[config.mk]
export PLATFORM = asap7
export DESIGN_NAME = smac_seq_ctrl
export DESIGN_NICKNAME = d
export VERILOG_FILES = /design/src/rtl/smac_pkg.sv /design/src/rtl/smac_tag_pipe.sv /design/src/rtl/smac_seq_ctrl.sv
export SDC_FILE = /design/constraint.sdc
export NUM_CORES = 1
export LEC_CHECK = 0
export BUFFER_PORTS_ARGS = -buffer_cell BUFx2_ASAP7_75t_R
export CORE_MARGIN = 1.2
export CORE_UTILIZATION = 49
export CORNER = TC
export DETAILED_ROUTE_END_ITERATION = 10
export GPL_ROUTABILITY_DRIVEN = 1
export PLACE_DENSITY = 0.71
export SLEW_MARGIN = 10
export SYNTH_ARGS = -nofsm -noshare
export SYNTH_HDL_FRONTEND = slang
export SYNTH_SLANG_ARGS = --single-unit
[constraint.sdc]
# times in ps, capacitances in fF
create_clock -name clk -period 310 [get_ports clk]
set_input_delay 62 -clock clk [delete_from_list [all_inputs] [get_ports clk]]
set_output_delay 62 -clock clk [all_outputs]
set_load 2 [all_outputs]
[src/rtl/smac_pkg.sv]
// Shared types and width helpers for the serial MAC slice sequencer.
package smac_pkg;

  localparam int unsigned PIPE_DEPTH = 4;

  typedef enum logic [1:0] {
    IDLE,
    RUN,
    DRAIN,
    DONE
  } state_e;

  typedef struct packed {
    logic valid;
    logic i_first;
    logic i_last;
    logic j_first;
    logic j_msb;
  } tag_t;

  function automatic int unsigned idx_w(input int unsigned n);
    return (n < 2) ? 1 : $clog2(n);
  endfunction

  function automatic bit cfg_ok(input int unsigned m, input int unsigned pa,
                                input int unsigned pw);
    return (m >= 1) && (pa >= 2) && (pw >= 2);
  endfunction

endpackage

[src/rtl/smac_tag_pipe.sv]
// Shift register of per-plane tags; stage k is the tag issued k+1 cycles earlier.
module smac_tag_pipe
  import smac_pkg::*;
#(
  parameter int unsigned DEPTH = PIPE_DEPTH
) (
  input  logic clk,
  input  logic rst,
  input  logic flush,
  input  tag_t tag_in,
  output tag_t stage [DEPTH],
  output logic empty_c
);

  always_ff @(posedge clk or posedge rst) begin
    if (rst) begin
      for (int unsigned k = 0; k < DEPTH; k++) stage[k] <= '0;
    end else if (flush) begin
      for (int unsigned k = 0; k < DEPTH; k++) stage[k] <= '0;
    end else begin
      stage[0] <= tag_in;
      for (int unsigned k = 1; k < DEPTH; k++) stage[k] <= stage[k-1];
    end
  end

  always_comb begin
    empty_c = 1'b1;
    for (int unsigned k = 0; k < DEPTH; k++) begin
      if (stage[k].valid) empty_c = 1'b0;
    end
  end

endmodule

[src/rtl/smac_seq_ctrl.sv]
// Control sequencer for one serial MAC slice: walks activation/weight bit-planes
// MSB first and issues pipelined datapath enables from a tag shift register.
module smac_seq_ctrl
  import smac_pkg::*;
#(
  parameter int unsigned M  = 64,
  parameter int unsigned Pa = 8,
  parameter int unsigned Pw = 4
) (
  input  logic                  clk,
  input  logic                  rst,
  input  logic                  job_valid,
  output logic                  job_ready,
  input  logic                  abort,
  output logic [idx_w(Pa)-1:0]  act_idx,
  output logic [idx_w(Pw)-1:0]  wei_idx,
  output logic                  we_a,
  output logic                  we_w,
  output logic                  MSB_a,
  output logic                  we_br,
  output logic                  we_ac1,
  output logic                  cl_en_ac1,
  output logic                  we_neg,
  output logic                  MSB_w,
  output logic                  we_ac2,
  output logic                  cl_en_ac2,
  output logic                  res_valid,
  input  logic                  res_ready,
  output logic                  busy
);

  localparam int unsigned AW     = idx_w(Pa);
  localparam int unsigned WW     = idx_w(Pw);
  localparam logic [AW-1:0] I_TOP = AW'(Pa - 1);
  localparam logic [WW-1:0] J_TOP = WW'(Pw - 1);
  localparam bit            CFG_OK = cfg_ok(M, Pa, Pw);

  state_e        state;
  logic [AW-1:0] i_cnt;
  logic [WW-1:0] j_cnt;
  tag_t          tag_in;
  tag_t          stage [PIPE_DEPTH];
  logic          pipe_empty_c;
  logic          issue_c;
  logic          accept_c;
  logic          unused_tag_c;

  // An illegal parameter set never accepts a job.
  assign issue_c  = (state == RUN) && !abort;
  assign accept_c = (state == IDLE) && job_valid && !abort && CFG_OK;

  always_comb begin
    tag_in         = '0;
    tag_in.valid   = issue_c;
    tag_in.i_first = (i_cnt == I_TOP);
    tag_in.i_last  = (i_cnt == '0);
    tag_in.j_first = (j_cnt == J_TOP);
    tag_in.j_msb   = (j_cnt == J_TOP);
  end

  smac_tag_pipe #(.DEPTH(PIPE_DEPTH)) u_tag_pipe (
    .clk     (clk),
    .rst     (rst),
    .flush   (abort),
    .tag_in  (tag_in),
    .stage   (stage),
    .empty_c (pipe_empty_c)
  );

  assign unused_tag_c = ^{stage[0].i_last, stage[0].j_first, stage[0].j_msb,
                          stage[1].i_last, stage[1].j_first, stage[1].j_msb,
                          stage[2].i_first, stage[2].j_first,
                          stage[3].i_first, stage[3].j_msb};

  always_ff @(posedge clk or posedge rst) begin
    if (rst) begin
      state     <= IDLE;
      i_cnt     <= '0;
      j_cnt     <= '0;
      job_ready <= 1'b1;
      busy      <= 1'b0;
      res_valid <= 1'b0;
      act_idx   <= '0;
      wei_idx   <= '0;
      we_a      <= 1'b0;
      we_w      <= 1'b0;
      MSB_a     <= 1'b0;
      we_br     <= 1'b0;
      we_ac1    <= 1'b0;
      cl_en_ac1 <= 1'b0;
      we_neg    <= 1'b0;
      MSB_w     <= 1'b0;
      we_ac2    <= 1'b0;
      cl_en_ac2 <= 1'b0;
    end else begin
      // Issue stage: weight reg only reloads on the first plane of a group.
      we_a    <= issue_c;
      we_w    <= issue_c && (i_cnt == I_TOP);
      act_idx <= issue_c ? i_cnt : '0;
      wei_idx <= issue_c ? j_cnt : '0;

      // Each downstream enable decodes a single tag stage.
      we_br     <= !abort && stage[0].valid;
      MSB_a     <= !abort && stage[0].valid && stage[0].i_first;
      we_ac1    <= !abort && stage[1].valid;
      cl_en_ac1 <= !abort && stage[1].valid && stage[1].i_first;
      we_neg    <= !abort && stage[2].valid && stage[2].i_last;
      MSB_w     <= !abort && stage[2].valid && stage[2].i_last && stage[2].j_msb;
      we_ac2    <= !abort && stage[3].valid && stage[3].i_last;
      cl_en_ac2 <= !abort && stage[3].valid && stage[3].i_last && stage[3].j_first;

      case (state)
        IDLE: begin
          if (accept_c) begin
            state     <= RUN;
            job_ready <= 1'b0;
            busy      <= 1'b1;
            i_cnt     <= I_TOP;
            j_cnt     <= J_TOP;
          end
        end
        RUN: begin
          if (i_cnt == '0) begin
            i_cnt <= I_TOP;
            if (j_cnt == '0) state <= DRAIN;
            else             j_cnt <= j_cnt - 1'b1;
          end else begin
            i_cnt <= i_cnt - 1'b1;
          end
        end
        DRAIN: begin
          if (pipe_empty_c) begin
            state     <= DONE;
            res_valid <= 1'b1;
          end
        end
        DONE: begin
          if (res_ready) begin
            state     <= IDLE;
            res_valid <= 1'b0;
            busy      <= 1'b0;
            job_ready <= 1'b1;
          end
        end
        default: state <= IDLE;
      endcase

      if (abort) begin
        state     <= IDLE;
        res_valid <= 1'b0;
        busy      <= 1'b0;
        job_ready <= 1'b1;
      end
    end
  end

endmodule

==> results of run 1 <==
[area by class of cell]
cell class              instances  area (µm²)
tie cells                      36        1.57
multi-input cells              67        6.72
well taps                      48        1.40
flip-flops and latches         36        13.6
clock inverters                 1      0.0875
inverters                      36        1.57
clock buffers                   7       0.612
fillers                       249        16.2
repair buffers                 26        1.95
[Yosys cell counts]
master	number	share of area, %
AND2x2	4	1.5
AND3x1	1	0.39
AND3x2	1	0.45
AND4x1	2	0.90
AND5x1	2	1.0
AO21x1	7	2.7
AO22x2	1	0.64
AOI21x1	1	0.51
AOI22x1	2	1.3
BUFx2	4	1.3
BUFx4f	1	0.51
BUFx6f	2	1.3
DFFASRHQNx1	36	60
INVx1	36	6.9
NAND2x1	3	1.2
NAND3x1	1	0.71
NOR2x1	16	6.2
OA211x2	2	1.0
OA21x2	7	3.1
OA31x2	1	0.96
OAI21x1	1	0.51
OR2x2	3	1.2
OR3x1	7	2.7
OR4x1	2	0.90
OR4x2	2	1.0
TIEHIx1	1	0.19
XNOR2x2	1	0.71
[layout by cell type (no fill, tap or decap), types with 2 or more instances in the layout]
cell type | synthesis | final
DFFASRHQNx1 | 36 | 36
TIEHIx1 | 1 | 36
INVx1 | 36 | 36
BUFx2 | 4 | 28
NOR2x1 | 16 | 16
AO21x1 | 7 | 7
OA21x2 | 7 | 7
OR3x1 | 7 | 7
AND2x2 | 4 | 4
BUFx3 | 0 | 4
NAND2x1 | 3 | 3
OR2x2 | 3 | 3
OA211x2 | 2 | 2
OR4x1 | 2 | 2
AND5x1 | 2 | 2
OR4x2 | 2 | 2
AND4x1 | 2 | 2
AOI22x1 | 2 | 2
[critical path: cells and delay by family, from the launching register on]
kind | cells | cell delay, ps
and+or+nand+nor | 2 | 80
AOI/OAI and AO/OA | 1 | 32
buffers and inverters | 1 | 34
DFF | 1 | 103
[metrics by stage]
step | total power (W) | cell area, µm² | setup slack (ps) | util (%) | cells
after detailed placement | 0.000331 | 26.9 | 61.8 | 61.4 | 249
after floorplan | 0.000307 | 24.2 | 87.7 | - | 182
after global placement | 0.000328 | 26.9 | 69.5 | 61.4 | 249
final | 0.000405 | 27.6 | 58.5 | 63.0 | 257
after global routing | 0.000421 | 27.6 | 51.9 | 63.0 | 257
after CTS | 0.000406 | 27.6 | 61.7 | 63.0 | 257
[kinds of logic (layout without fill, tap and decap cells)]
group	after synthesis	in the layout	share of synthesized area [%]
other	1	36	0.193
flip-flops	36	36	60.2
AO/OA/AOI/OAI	22	22	10.8
AND/OR/NAND/NOR	44	44	18.1
XOR/XNOR	1	1	0.707
buffers and inverters	43	70	10.0
[state kept, by name, indices dropped and copies added (netlist names), 2 cells and up]
name,flops
state,2
i_cnt,3
wei_idx,2
act_idx,3
j_cnt,2
u_tag_pipe.stage,12
[layer usage]
| layer | global-route usage, % | share of wire [%] |
|---|---|---|
| M3 | 10.7 | 50 |
| M4 | 2.60 | 8.1 |
| M2 | 11.9 | 38 |
| M6 | 0 | 0 |
| M7 | 0 | 0 |
| M5 | 1.72 | 3.1 |
[path summary, 6_finish.rpt]
check / to / slack (ps)
hold reg to reg: u_tag_pipe.stage[13] / 52
max in group asynchronous: u_tag_pipe.stage[17] / 189
min in group clk: job_ready / 50
setup reg to reg: state[1] / 59
setup / recovery: state[1] / 59
hold / removal: res_valid / 27
[power groups by stage]
stage	Combinational (W)	Clock, W	Sequential, W
floorplan	0.000143	0	0.000165
global placement	0.000151	0	0.000177
detailed placement	0.000153	0	0.000178
global route	0.000162	0.0000821	0.000177
finish	0.000153	0.0000771	0.000174
CTS	0.000154	0.0000777	0.000174
==> results_dict.tcl, run 1 <==
set metrics [dict create \
    syn_area_per_cell_um2 0.154 \
    peakVddDrop_uv 3130 \
    intPower_w 0.000249 \
    die_w_um 9.20 \
    dr_wl_m4_um 29 \
    holdBufCountCts 0 \
    numCtsBuffers 5 \
    timing.critical_path.required_ps 362 \
    path_class "reg -> reg" \
    grt_overflow_total 0 \
    arrival_ps 303 \
    ys_ff_latch 36 \
    drc 0 \
    cpMaxStageDelayCell "DFFASRHQNx1" \
    slowest_delay_ps 103 \
    grtUsageTotal_pct 5.52 \
    firstDrtPassIters 3 \
    htree_num_levels 2 \
    cts.sinks 36 \
    dieArea_um2 84.7 \
    worst_pin_slew_ps 109 \
    clock_latency_ps 51 \
    min_path_type "in -> async" \
    fin_worst_skew_ps 4.00 \
    numPortBuffers 22 \
    status "finished, final reports clean" \
    ant_nets 0 \
    drive_above_1_share_pct 26.8 \
    min_period_ps 251 \
    synth_cell_types 27 \
    maxCapViolCount 0 \
    slew_headroom_pct 65.8 \
    setup_viol 0 \
    initial_utilization_pct 51.9 \
    finalNetCount 213 \
    timing.final.crit_share_pct 81.1 \
    startpoint "state[1]" \
    path_cells "INVx1 -> OR4x2 -> AND3x2 -> OA211x2" \
    start_kind "register" \
    drt_iter0_markers 17 \
    syn_inst 147 \
    yosysSeqAreaShare_pct 60.2 \
    p_leak_nw 16.2 \
    io_pins 23 \
    p_clk_share_pct 19.1 \
    combPwrFrac_pct 37.8 \
    max_clock_freq_mhz 3980 \
    worst_hold_slack_ps 27.3 \
    vias_per_cell 5.39 \
    reg2reg_depth 4 \
    grt_max_degree 26 \
    wl_per_cell_um 1.39 \
    path_clk_slew_ps 33 \
    netlist_area_um2 22.7 \
    switchingPower_w 0.000156 \
    place_congestion 0.481 \
    swShare_pct 38.5 \
    vias 1386 \
    ys_warn_count 1 \
    slew_viol_final 0 \
    core_area_um2 43.7 \
    m3_length_um 179 \
    wirelength_m2_um 136 \
    setup_tns_ps 0 \
    end_kind "register" \
    drt-total-wl_um 356 \
    cts_tree "done" \
    hold_viol_final 0 \
    rows 24 \
    postCtsResizedCells 0 \
    postCtsSetupRepairBufs 0 \
    critPathMaxFanout 12 \
    fp.dieH_um 9.20 \
    grt_pass1_wl_um 610 \
    hpwl_um 265 \
    clockBufferDepth 2 \
    worstReg2RegStart "state[1]" \
    cts_root_buf "BUFx2" \
    pwr_density_cell_nw_per_um2 14700 \
    rsz0062_at_grt "false" \
    syn2layout_area_growth_pct 21.5 \
    seqPwrFrac_pct 43.1 \
    grt_pass1_vias 1292 \
    n_antenna_cell 0 \
]
Note: power is estimated with default switching activity, not from simulation.
==> run 2, diff against run 1 <==
Clock period 310 ps to 240 ps, I/O delays scaled along.
==> run 2 against run 1 <==
Sequential cell count did not move; first-iteration DRC count grew 120%; utilization rose by 2.3 points; clock power up 40%; count of clock-buffer cells in the layout is the same; cell area rose by 3.7%; clock skew is 0.71 ps higher; final cell count increased by 3.9%; via count grew 3.6%; global-route usage is essentially flat; die area is the same; register-to-register slack lost 49 ps; largest power group is now combinational cells; highest routed layer unchanged.
==> results_dict.tcl, run 2 (synthesis gave the netlist of run 1 again) <==
set metrics [dict create \
    num-fill-cells 241 \
    grt_max_degree 30 \
    hold_viol_final 0 \
    core_area_um2 43.7 \
    max_clock_freq_mhz 4340 \
    worstReg2RegStart "state[0]" \
    grt_pass1_vias 1298 \
    end_kind "register" \
    placed_area_um2 27.7 \
    cts_tree "done" \
    htree_num_levels 2 \
    place_congestion 0.484 \
    numPortBuffers 22 \
    initial_utilization_pct 51.9 \
    seqPwrFrac_pct 37.1 \
    holdBufCountCts 0 \
    final_area_um2 28.6 \
    maxCapViolCount 0 \
    vias 1436 \
    hpwl_um 271 \
    clock_latency_ps 52 \
    peakVddDrop_uv 4210 \
    slew_headroom_pct 75.6 \
    grt_util_m2_pct 11.9 \
    slew_viol_final 0 \
    timing.critical_path.required_ps 287 \
    numCtsBuffers 5 \
    arrival_ps 278 \
    setup_viol 0 \
    vias_per_cell 5.38 \
    postCtsResizedCells 0 \
    use_m3_pct 10.8 \
    pre_cts_ws_ps 9.10 \
    min_path_type "in -> async" \
    drive_above_1_share_pct 30.1 \
    switchingPower_w 0.000205 \
    ant_nets 0 \
    cts_root_buf "BUFx2" \
    pwr_density_cell_nw_per_um2 19500 \
    m4_usage_pct 2.55 \
    swShare_pct 36.9 \
    top_usage_layer "M2" \
    fin_worst_skew_ps 4.71 \
    syn2layout_area_growth_pct 26.0 \
    p_leak_nw 17.9 \
    io_pins 23 \
    critPathMaxFanout 7 \
    largest-register "u_tag_pipe.stage" \
    start_kind "register" \
    setup_tns_ps 0 \
    n_antenna_cell 0 \
    drt_iter0_markers 38 \
    p_clk_share_pct 19.4 \
    rsz0062_at_grt "false" \
    worst_hold_slack_ps 5.47 \
    dieArea_um2 84.7 \
    largest_register_ffs 12 \
    min_period_ps 230 \
    path_clk_slew_ps 32 \
    fin_util_pct 65.4 \
    fin_ws_ps 9.81 \
    drt-total-wl_um 343 \
    die_w_um 9.20 \
    grt_pass1_wl_um 607 \
    wl_per_cell_um 1.28 \
    timing.final.crit_share_pct 95.9 \
    layout_common_cells "DFFASRHQNx1 (36), TIEHIx1 (36), INVx1 (36)" \
    worst_pin_slew_ps 78.0 \
    combPwrFrac_pct 43.5 \
    finalNetCount 223 \
    intPower_w 0.000351 \
    clockBufferDepth 2 \
    grt_overflow_total 0 \
    path_class "reg -> reg" \
    cts.sinks 36 \
    status "finished, final reports clean" \
    drc 0 \
    grtUsageTotal_pct 5.55 \
    firstDrtPassIters 3 \
    fp.dieH_um 9.20 \
    rows 24 \
    startpoint "state[0]" \
    largest_registers "u_tag_pipe.stage: 12 flops, act_idx: 3 flops, i_cnt: 3 flops" \
]
==> run 2: changes by cell type in the layout (fill, tap and decap cells not counted), sizes merged <==
cell	before	now
BUF	33	43
==> run 2: worst paths after layout <==
check	endpoint	slack, ps	cells after the start
min in group clk	job_ready	36	3
max in group asynchronous	u_tag_pipe.stage[4]	161	3
worst min register to register	u_tag_pipe.stage[6]	50	1
worst max register to register	state[1]	10	4
worst min-delay path	res_valid	5	2
worst max-delay path	state[1]	10	4
==> run 2: power groups by stage <==
| stage | Sequential (W) | Combinational (W) | Clock (W) |
|---|---|---|---|
| detailed placement | 0.000212 | 0.000238 | 0 |
| finish | 0.000206 | 0.000242 | 0.000108 |
| global placement | 0.000211 | 0.000234 | 0 |
| global route | 0.000209 | 0.000256 | 0.000117 |
| floorplan | 0.000213 | 0.000184 | 0 |
| CTS | 0.000207 | 0.000239 | 0.000110 |
==> run 2: layer usage <==
metal  wire (µm)  part of all wire, %  up-vias
M1             -                    -      558
M2           133                   39      788
M3           172                   50       72
M4            25                  7.3       18
M5            11                  3.2        0
M6             0                    0        0
M7             0                    0        -
==> run 2: cell type report <==
cell class                 count  area (µm²)  share of cell area [%]
clock inverter                 1      0.0729                   0.255
clock buffer                   7       0.714                    2.50
sequential                    36        13.6                    47.7
tap                           48        1.40                    4.90
timing repair buffer          36        2.89                    10.1
multi-input combinational     67        6.72                    23.5
inverter                      36        1.57                    5.51
tie                           36        1.57                    5.51
==> run 2: critical path: stages, from the launching register on <==
cell,delay (ps)
DFFASRHQNx1,85
BUFx3,36
OR4x2,47
AND3x2,25
OA211x2,33
==> run 2: what timing repair did <==
action                                  4_1_cts  5_1_grt
setup buffers                                 0        1
endpoints found under the setup margin        0        1
endpoints found under the hold margin         0        0
==> run 2: per-stage QoR <==
step | power, W | instances
floorplan | 0.000397 | 182
global placement | 0.000446 | 258
detailed placement | 0.000451 | 258
CTS | 0.000556 | 266
global route | 0.000581 | 267
finish | 0.000556 | 267
==> run 3, diff against run 2 <==
Settings changed: CTS_BUF_LIST set to BUFx2_ASAP7_75t_R, RECOVER_POWER set to 100.
==> run 3 against run 2 <==
Sequential share of layout area grew 0.69 points; hold slack got worse by 2.5 ps; die area unchanged; critical endpoint unchanged; sequential power is essentially flat; combinational power is 2% lower; sequential cell count stayed put; global-route usage is essentially flat; via count rose by 0.84%; non-clock buffer count did not move; cell area decreased by 1.4%; first-iteration DRC count shrank 5.3%; wire length is 0.87% higher.
==> results_dict.tcl, run 3 (synthesis gave the netlist of run 1 again) <==
set metrics [dict create \
    status "finished, final reports clean" \
    grt_pass1_wl_um 601 \
    slew_viol_final 0 \
    grt_max_degree 30 \
    die_w_um 9.20 \
    critPathMaxFanout 7 \
    largest_register_ffs 12 \
    ant_nets 0 \
    stdcell_count 267 \
    startpoint "state[0]" \
    slew_headroom_pct 60.4 \
    cts.sinks 36 \
    cp.buffers_inverters 1 \
    path_cells "BUFx3 -> OR4x2 -> AND3x2 -> OA211x2" \
    drt-total-wl_um 346 \
    cts_tree "done" \
    numCtsBuffers 5 \
    slowest_delay_ps 85 \
    hpwl_um 271 \
    worstReg2RegEnd "state[1]" \
    drive_above_1_share_pct 30.1 \
    fp.dieH_um 9.20 \
    cpMaxStageDelayCell "DFFASRHQNx1" \
    drt_iter0_markers 36 \
    holdBufCountCts 0 \
    rsz0062_at_grt "false" \
    vias_per_cell 5.42 \
    path_clk_slew_ps 33 \
    worstReg2RegStart "state[0]" \
    drc 0 \
    postCtsSetupRepairBufs 0 \
    p_leak_nw 17.1 \
    fin_worst_skew_ps 4.31 \
    cts_root_buf "BUFx2" \
    min_period_ps 230 \
    cp_top_family "flip-flops" \
    firstDrtPassIters 3 \
    numPortBuffers 22 \
    setup_viol 0 \
    rows 24 \
    m3_length_um 176 \
    worst_pin_slew_ps 127 \
    dieArea_um2 84.7 \
    min_path_type "in -> async" \
    path_class "reg -> reg" \
    end_kind "register" \
    postCtsResizedCells 0 \
    place_congestion 0.484 \
    finalNetCount 223 \
    multi_input_area_um2 6.72 \
    num-fill-cells 248 \
    max_clock_freq_mhz 4350 \
    layout_common_cells "DFFASRHQNx1 (36), TIEHIx1 (36), INVx1 (36)" \
    grtUsageTotal_pct 5.55 \
    pwr_density_cell_nw_per_um2 18700 \
    wl_per_cell_um 1.30 \
    critical_path_depth 4 \
    hold_viol_final 0 \
    timing.final.crit_share_pct 95.7 \
    largest-register "u_tag_pipe.stage" \
    grt_pass1_vias 1292 \
    wirelength_m2_um 130 \
    post-place-cells 258 \
    io_pins 23 \
    timing.critical_path.required_ps 288 \
    maxCapViolCount 0 \
    endpoint "state[1]" \
    htree_num_levels 2 \
    clockBufferDepth 2 \
    reg2reg_depth 4 \
    regArea_um2 13.6 \
    n_antenna_cell 0 \
    initial_utilization_pct 51.9 \
    start_kind "register" \
    syn2layout_area_growth_pct 24.2 \
    setup_tns_ps 0 \
    dr_wl_m4_um 28 \
    vias 1448 \
    arrival_ps 278 \
    r2r_setup_slack_ps 10 \
    grt_overflow_total 0 \
    fin_util_pct 64.4 \
    clock_latency_ps 52 \
    largest_registers "u_tag_pipe.stage: 12 flops, act_idx: 3 flops, i_cnt: 3 flops" \
    peakVddDrop_uv 4070 \
    core_area_um2 43.7 \
]
-- run 3: changes by cell type in the layout (fill, tap and decap cells not counted) --
cell	change
INVx2	+2
BUFx6f	-1
BUFx2	+8
BUFx3	-7
BUFx8	-2
-- run 3: power breakdown --
group	total, W	internal [W]	switching [W]	leakage (nW)
clock network	0.0000840	0.0000251	0.0000590	0.520
registers	0.000206	0.000183	0.0000229	5.53
logic	0.000237	0.000113	0.000125	11.0
-- run 3: final cells by class --
class                           instances  share of cell area [%]
Tap cell                               48                    4.97
Clock inverter                          3                   0.673
Sequential cell                        36                    48.4
Timing Repair Buffer                   36                    9.62
Tie cell                               36                    5.59
Clock buffer                            5                    1.29
Multi-Input combinational cell         67                    23.8
Inverter                               36                    5.59
-- run 3: through the flow --
stage | hold WS, ps | power, W | cell area, µm² | setup WS (ps)
finish | 2.99 | 0.000527 | 28.2 | 10.3
global route | -0.411 | 0.000552 | 28.2 | 5.44
CTS | 3.41 | 0.000532 | 28.3 | 8.50
detailed placement | 53.8 | 0.000451 | 27.7 | 9.10
global placement | 53.7 | 0.000446 | 27.7 | 16.4
floorplan | 53.1 | 0.000397 | 24.2 | 17.7
-- run 3: worst min path at each step --
stage	from	end	slack (ps)	depth (start not counted)
after floorplan	u_tag_pipe.stage[16]	u_tag_pipe.stage[11]	53	1
after global placement	u_tag_pipe.stage[12]	u_tag_pipe.stage[7]	54	1
after global routing	rst	busy	-0.4	2
after detailed placement	u_tag_pipe.stage[17]	u_tag_pipe.stage[12]	54	1
after CTS	rst	res_valid	3	2
final	rst	res_valid	3	2
-- run 3: layer usage --
layer | share of wire, % | track usage [%] | vias to the layer above
M1 | - | - | 558
M2 | 38 | 11.6 | 802
M3 | 51 | 10.8 | 70
M4 | 8.1 | 2.83 | 18
M5 | 3.2 | 1.91 | 0
M6 | 0 | 0 | 0
M7 | 0 | 0 | -
